File: config.mk
export PLATFORM = asap7
export DESIGN_NAME = trace_char_emitter
export DESIGN_NICKNAME = d
export VERILOG_FILES = /design/src/rtl/trace_pkg.sv /design/src/rtl/trace_char_emitter_bin2bcd14.sv /design/src/rtl/trace_char_emitter.sv
export SDC_FILE = /design/constraint.sdc
export NUM_CORES = 1
export LEC_CHECK = 0
export CORE_AREA = 0.5 0.5 17.2 17.4
export CORNER = WC
export DETAILED_ROUTE_END_ITERATION = 10
export DIE_AREA = 0 0 17.7 17.9
export DONT_BUFFER_PORTS = 1
export PLACE_DENSITY_LB_ADDON = 0.25
export SETUP_SLACK_MARGIN = 30.0
export SLEW_MARGIN = 20
export SYNTH_ARGS = -nofsm -noshare
export SYNTH_HDL_FRONTEND = slang
export SYNTH_HIERARCHICAL = 1
export SYNTH_MINIMUM_KEEP_SIZE = 0
export SYNTH_SLANG_ARGS = --single-unit
File: constraint.sdc
# times in ps, capacitances in fF
create_clock -name clk -period 720 [get_ports clk]
set_clock_uncertainty 15 [all_clocks]
set_input_delay 144 -clock clk [delete_from_list [all_inputs] [get_ports clk]]
set_output_delay 144 -clock clk [all_outputs]
set_load 1 [all_outputs]
File: src/rtl/trace_pkg.sv
// Shared types, ASCII constants and helpers for the trace character emitter.
package trace_pkg;

    typedef enum logic [1:0] {
        ST_IDLE,
        ST_CONV,
        ST_EMIT,
        ST_GAP
    } state_t;

    localparam logic [7:0] CH_CARET  = 8'h5E;
    localparam logic [7:0] CH_AT     = 8'h40;
    localparam logic [7:0] CH_COLON  = 8'h3A;
    localparam logic [7:0] CH_DOLLAR = 8'h24;
    localparam logic [7:0] CH_STAR   = 8'h2A;
    localparam logic [7:0] CH_LT     = 8'h3C;
    localparam logic [7:0] CH_EQ     = 8'h3D;
    localparam logic [7:0] CH_HASH   = 8'h23;

    localparam logic [5:0]  REC_LEN_REG = 6'd29;
    localparam logic [5:0]  REC_LEN_MEM = 6'd35;
    localparam logic [13:0] TIME_MAX    = 14'd9999;

    // 0-9 map to '0'-'9'; 10-15 map to 'a'-'f' or 'A'-'F'.
    function automatic logic [7:0] hex2ascii(input logic [3:0] nibble, input logic lower);
        if (nibble < 4'd10)
            return 8'h30 + {4'h0, nibble};
        else if (lower)
            return 8'h57 + {4'h0, nibble};
        else
            return 8'h37 + {4'h0, nibble};
    endfunction

    // Nibble k of a 32-bit word, k=7 is the most significant.
    function automatic logic [3:0] nib32(input logic [31:0] w, input logic [2:0] k);
        return 4'(w >> {k, 2'b00});
    endfunction

endpackage

File: src/rtl/trace_char_emitter_bin2bcd14.sv
// Sequential 14-bit binary to 4-digit BCD converter (shift-add-3, one bit per cycle).
module bin2bcd14
    import trace_pkg::*;
(
    input  logic        clk,
    input  logic        reset,
    input  logic        start,
    input  logic [13:0] bin,
    output logic        done,
    output logic [15:0] bcd
);

    logic [13:0] sh;
    logic [15:0] acc;
    logic [15:0] acc_adj;
    logic [3:0]  cnt;
    logic        running;

    function automatic logic [3:0] add3(input logic [3:0] d);
        return (d >= 4'd5) ? d + 4'd3 : d;
    endfunction

    // Correct every BCD digit before the next left shift.
    always_comb begin
        acc_adj = {add3(acc[15:12]), add3(acc[11:8]), add3(acc[7:4]), add3(acc[3:0])};
    end

    // Load on start, then shift one binary bit into the BCD accumulator per cycle.
    always_ff @(posedge clk or negedge reset) begin
        if (!reset) begin
            sh      <= '0;
            acc     <= '0;
            cnt     <= '0;
            running <= 1'b0;
        end else if (start) begin
            sh      <= bin;
            acc     <= '0;
            cnt     <= 4'd14;
            running <= 1'b1;
        end else if (running) begin
            {acc, sh} <= {acc_adj, sh} << 1;
            cnt       <= cnt - 4'd1;
            if (cnt == 4'd1)
                running <= 1'b0;
        end
    end

    // Done is high during the cycle whose closing edge performs the final shift,
    // so the result is valid from the following cycle on and held until the next start.
    assign done = running && (cnt == 4'd1);
    assign bcd  = acc;

endmodule

File: src/rtl/trace_char_emitter.sv
// Serialises one CPU write-back record into an ASCII trace line, one character per clock.
module trace_char_emitter
    import trace_pkg::*;
#(
    parameter logic [7:0]  IDLE_CHAR = 8'h20,
    parameter int unsigned GAP       = 2,
    parameter bit          LOWER_HEX = 1'b1
) (
    input  logic        clk,
    input  logic        reset,
    input  logic        in_valid,
    output logic        in_ready,
    input  logic        in_is_mem,
    input  logic [13:0] in_time,
    input  logic [31:0] in_pc,
    input  logic [4:0]  in_reg,
    input  logic [31:0] in_addr,
    input  logic [31:0] in_data,
    output logic [7:0]  char,
    output logic        char_valid,
    output logic        busy,
    output logic        time_sat
);

    state_t      state, state_next;
    logic        accept;
    logic        is_mem_q;
    logic [31:0] pc_q, addr_q, data_q;
    logic [4:0]  reg_q;
    logic [5:0]  idx, last_idx, tail;
    logic [3:0]  gap_cnt;
    logic [7:0]  lut_char;
    logic [3:0]  reg_tens;
    logic [4:0]  reg_units;
    logic        bcd_done;
    logic [15:0] bcd;

    function automatic logic [13:0] sat_time(input logic [13:0] t);
        return (t > TIME_MAX) ? TIME_MAX : t;
    endfunction

    function automatic logic [3:0] dec_tens(input logic [4:0] r);
        if (r >= 5'd30)      return 4'd3;
        else if (r >= 5'd20) return 4'd2;
        else if (r >= 5'd10) return 4'd1;
        else                 return 4'd0;
    endfunction

    assign in_ready  = (state == ST_IDLE) && reset;
    assign busy      = (state != ST_IDLE);
    assign accept    = in_valid && in_ready;
    assign last_idx  = is_mem_q ? (REC_LEN_MEM - 6'd1) : (REC_LEN_REG - 6'd1);
    assign reg_tens  = dec_tens(reg_q);
    assign reg_units = reg_q - ({1'b0, reg_tens} * 5'd10);

    bin2bcd14 u_bcd (
        .clk   (clk),
        .reset (reset),
        .start (accept),
        .bin   (sat_time(in_time)),
        .done  (bcd_done),
        .bcd   (bcd)
    );

    // State register.
    always_ff @(posedge clk or negedge reset) begin
        if (!reset)
            state <= ST_IDLE;
        else
            state <= state_next;
    end

    // Next-state logic: IDLE -> CONV -> EMIT -> (GAP) -> IDLE.
    always_comb begin
        state_next = state;
        case (state)
            ST_IDLE: if (accept)   state_next = ST_CONV;
            ST_CONV: if (bcd_done) state_next = ST_EMIT;
            ST_EMIT: if (idx == last_idx)
                         state_next = (GAP == 0) ? ST_IDLE : ST_GAP;
            ST_GAP:  if (gap_cnt == 4'(GAP - 1)) state_next = ST_IDLE;
            default: state_next = ST_IDLE;
        endcase
    end

    // Character selected by the record index; the tail after the variable field
    // starts at 18 for register records and 24 for memory records.
    always_comb begin
        lut_char = IDLE_CHAR;
        tail     = idx - (is_mem_q ? 6'd24 : 6'd18);
        if (idx == 6'd0)
            lut_char = CH_CARET;
        else if (idx <= 6'd4)
            lut_char = hex2ascii(nib32({16'h0, bcd}, 3'(6'd4 - idx)), LOWER_HEX);
        else if (idx == 6'd5)
            lut_char = CH_AT;
        else if (idx <= 6'd13)
            lut_char = hex2ascii(nib32(pc_q, 3'(6'd13 - idx)), LOWER_HEX);
        else if (idx == 6'd14)
            lut_char = CH_COLON;
        else if (idx == 6'd15)
            lut_char = is_mem_q ? CH_STAR : CH_DOLLAR;
        else if (is_mem_q && idx <= 6'd23)
            lut_char = hex2ascii(nib32(addr_q, 3'(6'd23 - idx)), LOWER_HEX);
        else if (!is_mem_q && idx == 6'd16)
            lut_char = hex2ascii(reg_tens, LOWER_HEX);
        else if (!is_mem_q && idx == 6'd17)
            lut_char = hex2ascii(reg_units[3:0], LOWER_HEX);
        else if (tail == 6'd0)
            lut_char = CH_LT;
        else if (tail == 6'd1)
            lut_char = CH_EQ;
        else if (tail <= 6'd9)
            lut_char = hex2ascii(nib32(data_q, 3'(6'd9 - tail)), LOWER_HEX);
        else
            lut_char = CH_HASH;
    end

    // Holding registers, index/gap counters and the registered character output.
    always_ff @(posedge clk or negedge reset) begin
        if (!reset) begin
            is_mem_q   <= 1'b0;
            pc_q       <= '0;
            reg_q      <= '0;
            addr_q     <= '0;
            data_q     <= '0;
            idx        <= '0;
            gap_cnt    <= '0;
            char       <= IDLE_CHAR;
            char_valid <= 1'b0;
            time_sat   <= 1'b0;
        end else begin
            time_sat <= accept && (in_time > TIME_MAX);
            if (accept) begin
                is_mem_q <= in_is_mem;
                pc_q     <= in_pc;
                reg_q    <= in_reg;
                addr_q   <= in_addr;
                data_q   <= in_data;
            end
            if (state == ST_EMIT) begin
                char       <= lut_char;
                char_valid <= 1'b1;
                idx        <= (idx == last_idx) ? 6'd0 : idx + 6'd1;
            end else begin
                char       <= IDLE_CHAR;
                char_valid <= 1'b0;
                idx        <= '0;
            end
            gap_cnt <= (state == ST_GAP) ? gap_cnt + 4'd1 : 4'd0;
        end
    end

endmodule
# Word level (Yosys, flattened, before mapping)

Index checks and enable logic that the tools add are counted.

Output and inout bits: 12
Register bits: 159
Word-level logic and storage cells: 141

Add/sub/neg operators: 25
Shifts and indexed selects: 4
Multiplexer cells: 48
Magnitude comparators: 18
Multiply operators: 1
Equal/unequal tests: 16
Reduce and logical (&&, ||, !) cells: 14

Operators by type and width:

| kind                                                              | count |
|---|---|
| two-way mux 8 bit                                                 | 19 |
| right shift 32 x 5 -> 4 bit                                       | 3 |
| adder 7 x 4 -> 8 bit, first input constant                        | 6 |
| adder 6 x 4 -> 7 bit, first input constant                        | 6 |
| two-way mux 14 bit                                                | 3 |
| two-way mux 4 bit                                                 | 9 |
| two-way mux 16 bit                                                | 2 |
| < comparator 4 bit, second input constant                         | 6 |
| two-way mux 6 bit                                                 | 3 |
| greater-or-equal comparator 4 x 3 -> 1 bit, second input constant | 4 |
| right shift 16 x 5 -> 4 bit                                       | 1 |
| > comparator 14 bit, second input constant                        | 1 |
| adder 4 x 2 -> 4 bit, second input constant                       | 3 |
| equality test 6 x 4 -> 1 bit, second input constant               | 2 |
| equality test 6 x 5 -> 1 bit, second input constant               | 2 |
| less-or-equal comparator 6 x 4 -> 1 bit, second input constant    | 2 |
| logical NOT 6 bit                                                 | 2 |
| greater-or-equal comparator 5 bit, second input constant          | 2 |
| two-way mux 2 bit                                                 | 5 |
| subtractor 3 bit, first input constant                            | 3 |
| equality test 4 x 1 -> 1 bit, second input constant               | 2 |
| case mux 2 bit (4 select lines)                                   | 1 |
| logical AND 1 bit                                                 | 7 |
| adder 6 x 1 -> 6 bit, second input constant                       | 1 |
| 23 further kinds                                                  | 31 |

# Logic depth before layout (Yosys ltp)

Gate-level depths: netlist of run 1.

Depth after elaboration: 19
Mapped depth: 12

# By module

Netlist of run 1, hierarchy kept.

By module, submodules not included:

| module             | cells an instance | seq. area each (um^2) | times used | area each (um^2) |
|---|---|---|---|---|
| trace_char_emitter | 796               | 46.627                | 1          | 108.038 |
| bin2bcd14          | 206               | 13.268                | 1          | 29.554 |

# Least setup slack after synthesis of run 1

No wires, ideal clock.

Path type: input-to-reg
From: in reset
To: reg u_bcd.sh[10]
Setup time: 12.0 ps
Path slack: 117.8 ps
Arrival time: 575.3 ps
Stages on the path: 11
Cells stage by stage: AND3x1 -> BUFx2 -> NAND2x1 -> INVx1 -> BUFx2 -> BUFx2 -> BUFx4f -> INVx2 -> BUFx3 -> OA211x2 -> AO21x2

Word-level cells in the longest chain between the ends: 3

Ends and longest elaborated chain:

| item                                                            | RTL line                           | RTL |
|---|---|---|
| start: declaration                                              | trace_char_emitter.sv:10           | `input logic reset,` |
| logical AND 1 bit *                                             | trace_char_emitter.sv:49           | `assign in_ready = (state == ST_IDLE) && reset;` |
| logical AND 1 bit *                                             | trace_char_emitter.sv:51           | `assign accept = in_valid && in_ready;` |
| via accept                                                      | trace_char_emitter.sv:26           | `logic accept;` |
| two-way mux 14 bit / nonzero test 2 bit (equally long branches) | n/a                                |  |
| end signal: assignment                                          | trace_char_emitter_bin2bcd14.sv:36 | `sh <= bin;` |
| end signal: assignment                                          | trace_char_emitter_bin2bcd14.sv:41 | `{acc, sh} <= {acc_adj, sh} << 1;` |
| end: declaration                                                | trace_char_emitter_bin2bcd14.sv:13 | `logic [13:0] sh;` |

Mark *: on every way through the listed nets, which the timed path passes. The rest lies on a longest branch.
A chain may end at the register's enable or synchronous reset.

# Worst setup path in the final report of run 1

From: reg idx[0]
To: reg char[1]

Word-level cells in the longest chain between the ends: 18

Ends and longest elaborated chain:

| item                                         | RTL line                  | RTL |
|---|---|---|
| start: declaration                           | trace_char_emitter.sv:30  | `logic [5:0] idx, last_idx, tail;` |
| start signal: assignment                     | trace_char_emitter.sv:144 | `idx <= (idx == last_idx) ? 6'd0 : idx + 6'd1;` |
| subtractor 6 x 5 -> 6 bit                    | trace_char_emitter.sv:90  | `tail = idx - (is_mem_q ? 6'd24 : 6'd18);` |
| subtractor 1 x 3 -> 3 bit                    | trace_char_emitter.sv:114 | `lut_char = hex2ascii(nib32(data_q, 3'(6'd9 - tail)), LOWER_HEX);` |
| right shift 32 x 5 -> 4 bit                  | trace_pkg.sv:36           | `return 4'(w >> {k, 2'b00});` |
| adder 7 x 4 -> 8 bit (tied with other cells) | trace_pkg.sv:29           | `return 8'h57 + {4'h0, nibble};` |
| two-way mux 8 bit                            | trace_pkg.sv:26           | `if (nibble < 4'd10)` |
| two-way mux 8 bit                            | trace_char_emitter.sv:113 | `else if (tail <= 6'd9)` |
| two-way mux 8 bit                            | trace_char_emitter.sv:111 | `else if (tail == 6'd1)` |
| two-way mux 8 bit                            | trace_char_emitter.sv:109 | `else if (tail == 6'd0)` |
| (+2 left out)                                | n/a                       |  |
| two-way mux 8 bit                            | trace_char_emitter.sv:103 | `else if (is_mem_q && idx <= 6'd23)` |
| two-way mux 8 bit                            | trace_char_emitter.sv:101 | `else if (idx == 6'd15)` |
| two-way mux 8 bit                            | trace_char_emitter.sv:99  | `else if (idx == 6'd14)` |
| two-way mux 8 bit                            | trace_char_emitter.sv:97  | `else if (idx <= 6'd13)` |
| two-way mux 8 bit                            | trace_char_emitter.sv:95  | `else if (idx == 6'd5)` |
| two-way mux 8 bit                            | trace_char_emitter.sv:93  | `else if (idx <= 6'd4)` |
| two-way mux 8 bit *                          | trace_char_emitter.sv:91  | `if (idx == 6'd0)` |
| two-way mux 8 bit *                          | trace_char_emitter.sv:141 | `if (state == ST_EMIT) begin` |
| end signal: assignment                       | trace_char_emitter.sv:142 | `char <= lut_char;` |
| end: declaration                             | trace_char_emitter.sv:19  | `output logic [7:0] char,` |

Mark *: on every way between the ends. The rest lies on a longest branch, timed or not.

==> metrics.txt, run 1 <==
vias post-DR 9827; P_leak 1420 nW; gr ovfl total 0; via/cell ratio 7.37; crit-path max cell delay 112 ps; CTS root buf BUFx4; sequential cell area fraction in the yosys report 43.5%; die footprint 317 um^2; switching share of power 36.6%; antenna-violating nets left 0; Die Y 17.9 um; XOR/XNOR share of the synthesized area 2.57%; CP cell instances BUFx5, AND2x2, XNOR2x2, INVx1, OA211x2, OR4x1, XNOR2x1, AO221x1, AO32x1; Post-CTS Setup Inserts 0; Post-route DRC 0; post-synth top area share 43.5%; largest family of logic cells by synthesized area simple AND/OR/NAND/NOR gates; share of cells above drive strength 1 27.3%; setup TNS 0 ps; f_max 1630 MHz; R2R Setup Slk 105 ps; CTS Buf Count 17; Int Power 0.770 mW; design area 155 um^2; minimum clock period 615 ps; IO buf count 0; WL/cell 2.13 um; top_reg_cell synth DFFASRHQNx1; Req. time, crit path 819 ps; pin count of the biggest net entering global routing 159; P_sw 0.446 mW; Worst Hold End pc_q[26]; CTS hold repair buffers 2; DP HPWL 1.95 mm; register share of total power 34.9%; cell taking the most area after synthesis DFFASRHQNx1; clock latency on the worst-skew pair 128 ps; compound-cell area share of the yosys netlist 22.7%; Avg Inst Size Synth 0.137 um^2; Synth warnings 33; startpoint types flop; CTS H-Tree Depth 4; initial DRC count 281; final number of hold-violating endpoints 0; first-pass GRT wire length 4.29 mm; core area 278 um^2; ANT cells 0; r2r endpoint char[1]; nets@finish 1316; Initial DRT Pass Iterations 4; setup violators final 0; RD Place Congestion 0.593; Initial Util 49.4%; Clock Tree Buf Depth 2; Slew Viols, Final 0; TritonCTS clock tree done; adder-cell area share of the yosys netlist 0%; Slew @ Worst Pin 216 ps; ys async rst share 100%; Clk pwr share 15.0%; RSZ-0062 raised after global routing false; DP Area 143 um^2; worst path bufs/invs 2; cell count after synthesis 1002; GR Util All Layers 10.6%; Mapped Area 138 um^2; Largest delay share family, worst path compound AO/OA/AOI/OAI gates; status finished clean; clk slew on worst S/H paths 24 ps; Max-Cap Viols 0; I/O pin count 131; Hold Path Class input port to flop; vias in the first global route 8346; cells on worst reg2reg path 9; Worst VDD drop 3.09 mV; Tcrit/Tclk final 85.5%; CP max-delay cell DFFASRHQNx1; chip width 17.7 um; hold path start in_pc[26]; clk sinks 158; most frequent cells in the layout DFFASRHQNx1 (158), TIEHIx1 (158), AO21x1 (157), NOR2x1 (91), NAND2x1 (82); Crit. End Element flop; CP Class flop to flop; row count 62; RR Startpoint idx[0]; Simple-Gate Fraction of Synth Area 23.4%; critical path peak fanout 40; Area Overhead vs Synth 12.4%; Power Density 7880 nW/um^2; combinational power share 50.1%; Netlist cell types 47; Worst EP arrival 714 ps; routed wire length 2.84 mm; synth top area cells DFFASRHQNx1 (44%), AO21x1 (10%), NOR2x1 (5.8%); #FFs+latches synth 158; Hold Crit Depth 1; Slew headroom 32.5%
==> layout make-up <==
cell class	count	area (um^2)
Multi-Input combinational cell	682	67.1
Timing Repair Buffer	90	7.65
Sequential cell	158	59.9
Clock inverter	10	1.14
Tap cell	124	3.62
Clock buffer	21	4.16
Inverter	89	4.13
Tie cell	159	6.95
Fill cell	1494	124
==> through the flow <==
step	utilization (%)	std cells	setup slack [ps]	hold slack (ps)	power, mW
after global routing	55.5	1333	89.1	0.447	1.26
after CTS	53.3	1257	110	0.705	1.21
after floorplan	-	1158	118	83.8	0.987
final	55.5	1333	105	9.49	1.22
after global placement	51.3	1224	125	86.9	1.02
after detailed placement	51.3	1224	118	87.2	1.02
==> logic make-up (layout without fill, tap and decap cells) <==
kind of cell,after synthesis,count (layout)
DFF,158,158
xor gates and xnor gates,22,22
AOI/OAI and AO/OA,300,300
other,3,159
and+or+nand+nor,360,360
buffers and inverters,159,210
==> layer usage <==
metal	GRT usage, %	wire length [um]	part of all wire (%)	up-vias
M1	-	-	-	3631
M2	26.8	1160	41	5448
M3	18.7	1340	47	645
M4	3.70	241	8.5	103
M5	3.50	100	3.5	0
M6	0	0	0	0
M7	0	0	0	-
==> power groups by stage <==
stage | logic [mW] | registers [mW] | clock network, mW
6_report | 0.611 | 0.425 | 0.183
5_1_grt | 0.639 | 0.431 | 0.191
4_1_cts | 0.601 | 0.425 | 0.184
3_5_place_dp | 0.594 | 0.428 | 0
3_3_place_gp | 0.588 | 0.429 | 0
2_1_floorplan | 0.578 | 0.409 | 0
==> registers in the layout, indices dropped and copies added (netlist names) <==
register and count:
char 7, addr_q 32, char_valid 1, is_mem_q 1, idx 6, u_bcd/running 1
u_bcd/sh 14, gap_cnt 4, pc_q 32, u_bcd/cnt 4, u_bcd/bcd 16, time_sat 1
data_q 32, reg_q 5, state 2
==> how the worst max path moves through the flow <==
stage / cells after the start / startpoint / to / slack (ps)
5_1_grt: 9 / idx[0] / char[1] / 89
2_1_floorplan: 11 / reset / u_bcd/sh[10] / 118
6_report: 9 / idx[0] / char[1] / 105
3_3_place_gp: 9 / idx[0] / char[1] / 125
3_5_place_dp: 9 / idx[0] / char[1] / 118
4_1_cts: 9 / idx[0] / char[1] / 110
==> Yosys cell counts (all sizes together), types with 4 or more instances <==
cell type and n:
AND2 54, AND3 49, AND4 13, AO21 159
AO221 4, AO32 9, AOI21 5, AOI211 5
AOI22 4, BUF 70, DFFASRHQN 158, INV 89
NAND2 82, NOR2 94, OA21 29, OA211 59
OAI21 16, OR2 23, OR3 33, OR4 4
XNOR2 15, XOR2 7
Note: power is estimated with default switching activity, not from simulation.
==> run 2, diff against run 1 <==
==> constraint.sdc (replaced) <==
# times in ps, capacitances in fF
create_clock -name clk -period 720 [get_ports clk]
set_clock_uncertainty 15 [all_clocks]
set_input_delay 216 -clock clk [delete_from_list [all_inputs] [get_ports clk]]
set_output_delay 216 -clock clk [all_outputs]
set_load 1 [all_outputs]
==> metrics.txt, run 2 (synthesis gave the netlist of run 1 again) <==
CTS hold repair buffers 0 (-2); TritonCTS clock tree done; clk sinks 158 (unchanged); wire length on M2 1.08 mm (-7.1%); CP cell instances BUFx2, NOR2x1, OA211x2, NOR2x1, AND2x2, AND4x1, OA31x2, AO221x1, AO32x1; CTS root buf BUFx4; WL/cell 2.18 um (+2.3%); Hold Path Class input port to asynchronous set/reset pin; CTS H-Tree Depth 4 (unchanged); chip width 17.7 um (unchanged); IO buf count 0 (unchanged); Slew Viols, Final 57 (+57); Crit. End Element flop; DP HPWL 1.94 mm (-0.84%); RD Place Congestion 0.593 (about the same); Clock Tree Buf Depth 2 (unchanged); Tcrit/Tclk final 88.5% (+3.1 points); die footprint 317 um^2 (unchanged); GR Util All Layers 10.5% (-0.084 points); startpoint types flop; clk slew on worst S/H paths 25 ps (about the same); setup TNS 0 ps (unchanged); Area Overhead vs Synth 7.96%; setup violators final 0 (unchanged); CP most frequent cell NOR2x1; nets@finish 1238 (-5.9%); Worst VDD drop 3.09 mV (-0.26%); initial DRC count 188 (-33%); Initial Util 49.4% (unchanged); Post-CTS Setup Inserts 0 (unchanged); antenna-violating nets left 0 (unchanged); status finished with violations; Max-Cap Viols 0 (unchanged); Top Registers addr_q: 32 flops, data_q: 32 flops, pc_q: 32 flops; P_leak 1320 nW (-6.5%); routed wl M4 299 um (+24%); row count 62 (unchanged); f_max 1570 MHz (-3.5%); Post-route DRC 0 (unchanged); via/cell ratio 7.43 (+0.85%); pre-CTS setup slack 87.9 ps (-30.1 ps); I/O pin count 131 (unchanged); vias in the first global route 8308 (-0.46%); failing checks slew limit; CP Class flop to flop; share of cells above drive strength 1 22.3% (-4.9 points); CTS Buf Count 17 (unchanged); Initial DRT Pass Iterations 4 (unchanged); crit-path max cell delay 94 ps (-18 ps); first-pass GRT wire length 4.27 mm (-0.37%); core area 278 um^2 (unchanged); critical path peak fanout 23 (-43%); clock latency on the worst-skew pair 129 ps (about the same); Req. time, crit path 799 ps (-20 ps); setup ws final 82.6 ps (-22.1 ps); Slew headroom -28.3% (-61 points); routed wire length 2.74 mm (-3.6%); worst path bufs/invs 1 (-1); Slew @ Worst Pin 411 ps (+195 ps); Die Y 17.9 um (unchanged); wire length on M3 1.24 mm (-7.1%); vias post-DR 9338 (-5.0%); pin count of the biggest net entering global routing 160 (+0.63%); minimum clock period 637 ps (+22.1 ps); Worst EP arrival 716 ps (+2 ps); Largest delay share family, worst path compound AO/OA/AOI/OAI gates; Power Density 8100 nW/um^2 (+2.7%); ANT cells 0 (unchanged); fillers 1471 (-1.5%); post-CTS sizing 0; RSZ-0062 raised after global routing false; final number of hold-violating endpoints 0 (unchanged); CP max-delay cell DFFASRHQNx1; total power 1.20 mW (-1.3%); gr ovfl total 0 (unchanged); most frequent cells in the layout DFFASRHQNx1 (158), TIEHIx1 (158), AO21x1 (157), NOR2x1 (91), NAND2x1 (82)
-- run 2: worst paths after layout --
path | from | end | slack (ps) | cells past startpoint
max reg2reg | idx[1] | char[1] | 83 | 9
max in group asynchronous | reset | char[5] | 425 | 0
min reg2reg | addr_q[26] | addr_q[26] | 88 | 2
max | idx[1] | char[1] | 83 | 9
min | reset | u_bcd/sh[4] | 41 | 0
min in group clk | in_time[13] | time_sat | 69 | 1
-- run 2: cell type report --
cell class / count / area [um^2] / share of cell area [%]
Clock buffer: 20 / 3.82 / 2.57
Clock inverter: 12 / 1.87 / 1.26
Inverter: 89 / 4.13 / 2.78
Multi-Input combinational cell: 682 / 67.1 / 45.1
Sequential cell: 158 / 59.9 / 40.3
Tap cell: 124 / 3.62 / 2.43
Tie cell: 159 / 6.95 / 4.68
Timing Repair Buffer: 12 / 1.21 / 0.815
-- run 2: power by group --
| group | switching, mW | internal (mW) | total, mW |
|---|---|---|---|
| Sequential | 0.0827 | 0.340 | 0.423 |
| Clock | 0.0849 | 0.0944 | 0.179 |
| Combinational | 0.273 | 0.326 | 0.600 |
-- run 2: per-stage QoR --
step	cells	cell area [um^2]	utilization (%)	hold WS, ps
after floorplan	1158	144	-	83.8
after global placement	1224	143	51.3	86.9
after detailed placement	1224	143	51.3	87.0
after CTS	1256	149	53.4	37.0
after global routing	1256	149	53.4	34.4
final	1256	149	53.4	40.6
-- run 2: routing by layer --
metal	up-vias	global-route usage (%)	part of all wire [%]
M5	0	3.63	4.3
M7	-	0	0
M1	3476	-	-
M2	5191	25.8	39
M3	567	18.8	45
M4	104	4.03	11
M6	0	0	0
-- run 2: worst reg2reg max path, stage by stage, from the launching register on --
cell and delay [ps]:
DFFASRHQNx1 94, BUFx2 92, NOR2x1 85, OA211x2 82
NOR2x1 28, AND2x2 40, AND4x1 46, OA31x2 46
AO221x1 39, AO32x1 38
==> run 3, diff against run 2 <==
--- a/config.mk
+++ b/config.mk
@@ -5,6 +5,8 @@
 export SDC_FILE = /design/constraint.sdc
 export NUM_CORES = 1
 export LEC_CHECK = 0
+export CELL_PAD_IN_SITES_DETAIL_PLACEMENT = 1
+export CELL_PAD_IN_SITES_GLOBAL_PLACEMENT = 1
 export CORE_AREA = 0.5 0.5 17.2 17.4
 export CORNER = WC
 export DETAILED_ROUTE_END_ITERATION = 10
==> metrics.txt, run 3 (synthesis gave the netlist of run 1 again) <==
status finished clean; setup TNS 0 ps (unchanged); CTS Buf Count 17 (unchanged); clock latency on the worst-skew pair 127 ps (-2 ps); RD Place Congestion 0.571 (-3.6%); pre-CTS setup slack 73.8 ps (-14.1 ps); nets@finish 1240 (+0.16%); P_leak 1320 nW (about the same); Slew @ Worst Pin 218 ps (-192 ps); final number of hold-violating endpoints 0 (unchanged); share of cells above drive strength 1 22.5% (+0.14 points); Tcrit/Tclk final 92.1% (+3.5 points); DP HPWL 2.09 mm (+7.9%); switching share of power 37.2% (+0.51 points); row count 62 (unchanged); most frequent cells in the layout DFFASRHQNx1 (158), TIEHIx1 (158), AO21x1 (157), NOR2x1 (91), NAND2x1 (82); register share of total power 35.1% (about the same); Power Density 8130 nW/um^2 (+0.43%); clk slew on worst S/H paths 25 ps (about the same); core area 278 um^2 (unchanged); Initial DRT Pass Iterations 4 (unchanged); Largest delay share family, worst path simple AND/OR/NAND/NOR gates; TritonCTS clock tree done; combinational power share 50.1% (+0.2 points); WL/cell 2.33 um (+6.9%); GR Util All Layers 11.3% (+0.78 points); area taken by multi-input logic gates 67.1 um^2 (unchanged); fillers 1948 (+32%); via/cell ratio 7.49 (+0.73%); antenna-violating nets left 0 (unchanged); gr ovfl total 0 (unchanged); chip width 17.7 um (unchanged); Clk pwr share 14.8% (about the same); first-pass GRT wire length 4.56 mm (+6.9%); crit-path max cell delay 99 ps (+5 ps); Post-route DRC 0 (unchanged); P_sw 0.449 mW (+1.8%); Worst VDD drop 3.23 mV (+4.6%); CTS H-Tree Depth 4 (unchanged); Slew headroom 31.8% (+60 points); Reg area 59.9 um^2 (unchanged); routed wire length 2.93 mm (+7.0%); Area Overhead vs Synth 7.98% (about the same); f_max 1510 MHz (-3.9%); die footprint 317 um^2 (unchanged); IO buf count 0 (unchanged); RSZ-0062 raised after global routing false; CP cell instances BUFx6f, BUFx5, NAND2x1, OA211x2, OR3x1, NAND2x1, NAND2x1, OA211x2, OR5x1, AO21x1; setup violators final 0 (unchanged); I/O pin count 131 (unchanged); Worst EP arrival 762 ps (+46 ps); CP max-delay cell DFFASRHQNx1; worst path bufs/invs 2 (+1); CP most frequent cell NAND2x1; Slew Viols, Final 0 (-100%); CP Class flop to flop; Initial Util 49.4% (unchanged); ANT cells 0 (unchanged); Hold Path Class input port to asynchronous set/reset pin; Req. time, crit path 819 ps (+20 ps); Post-CTS Setup Inserts 0 (unchanged); CTS root buf BUFx4; Die Y 17.9 um (unchanged); clk sinks 158 (unchanged); critical path peak fanout 66 (+190%); post-CTS sizing 0 (unchanged); vias in the first global route 8575 (+3.2%); Int Power 0.757 mW (-0.37%); CTS hold repair buffers 0 (unchanged); minimum clock period 663 ps (+25.5 ps); initial DRC count 253 (+35%); vias post-DR 9421 (+0.89%); startpoint types flop; Clock Tree Buf Depth 2 (unchanged); Max-Cap Viols 0 (unchanged); Top Registers addr_q: 32 flops, data_q: 32 flops, pc_q: 32 flops; Crit. End Element flop; pin count of the biggest net entering global routing 160 (unchanged); setup ws final 57.1 ps (-25.5 ps)
-- run 3: changes by cell type in the layout (fill, tap and decap cells not counted), sizes merged --
cell,delta
BUF,+2
-- run 3: stage by stage --
| step | hold WS, ps | area [um^2] | power (mW) | util (%) | instances |
|---|---|---|---|---|---|
| after detailed placement | 87.2 | 143 | 1.03 | 51.4 | 1226 |
| after global placement | 87.2 | 143 | 1.02 | 51.4 | 1226 |
| after global routing | 34.0 | 149 | 1.25 | 53.4 | 1258 |
| after floorplan | 83.8 | 144 | 0.987 | - | 1158 |
| after CTS | 38.2 | 149 | 1.21 | 53.4 | 1258 |
| final | 40.9 | 149 | 1.21 | 53.4 | 1258 |
-- run 3: area by class of cell --
class,count,share of cell area [%]
well taps,124,2.43
tie cells,159,4.68
repair buffers,14,0.893
clock buffers,20,2.50
flip-flops and latches,158,40.3
inverters,89,2.78
clock inverters,12,1.27
multi-input cells,682,45.1
-- run 3: final timing paths --
| path | start | to | slack (ps) | depth (start not counted) |
|---|---|---|---|---|
| setup / recovery | idx[0] | char[2] | 57 | 10 |
| hold / removal | reset | u_bcd/sh[4] | 41 | 0 |
| setup reg to reg | idx[0] | char[2] | 57 | 10 |
| hold reg to reg | addr_q[18] | addr_q[18] | 88 | 2 |
| max in group asynchronous | reset | char[5] | 569 | 0 |
| min in group clk | in_time[13] | time_sat | 69 | 1 |
-- run 3: metal layers --
layer | up-vias | GRT usage (%) | routed length, um
M1 | 3480 | - | -
M2 | 5337 | 28.3 | 1210
M3 | 523 | 20.9 | 1360
M4 | 81 | 4.30 | 298
M5 | 0 | 2.23 | 69
M6 | 0 | 0 | 0
M7 | - | 0 | 0
-- run 3: power groups by stage --
stage | Sequential [mW] | Clock (mW) | Combinational, mW
floorplan | 0.409 | 0 | 0.578
global placement | 0.427 | 0 | 0.595
detailed placement | 0.428 | 0 | 0.602
CTS | 0.424 | 0.181 | 0.605
global route | 0.431 | 0.187 | 0.635
finish | 0.424 | 0.179 | 0.606
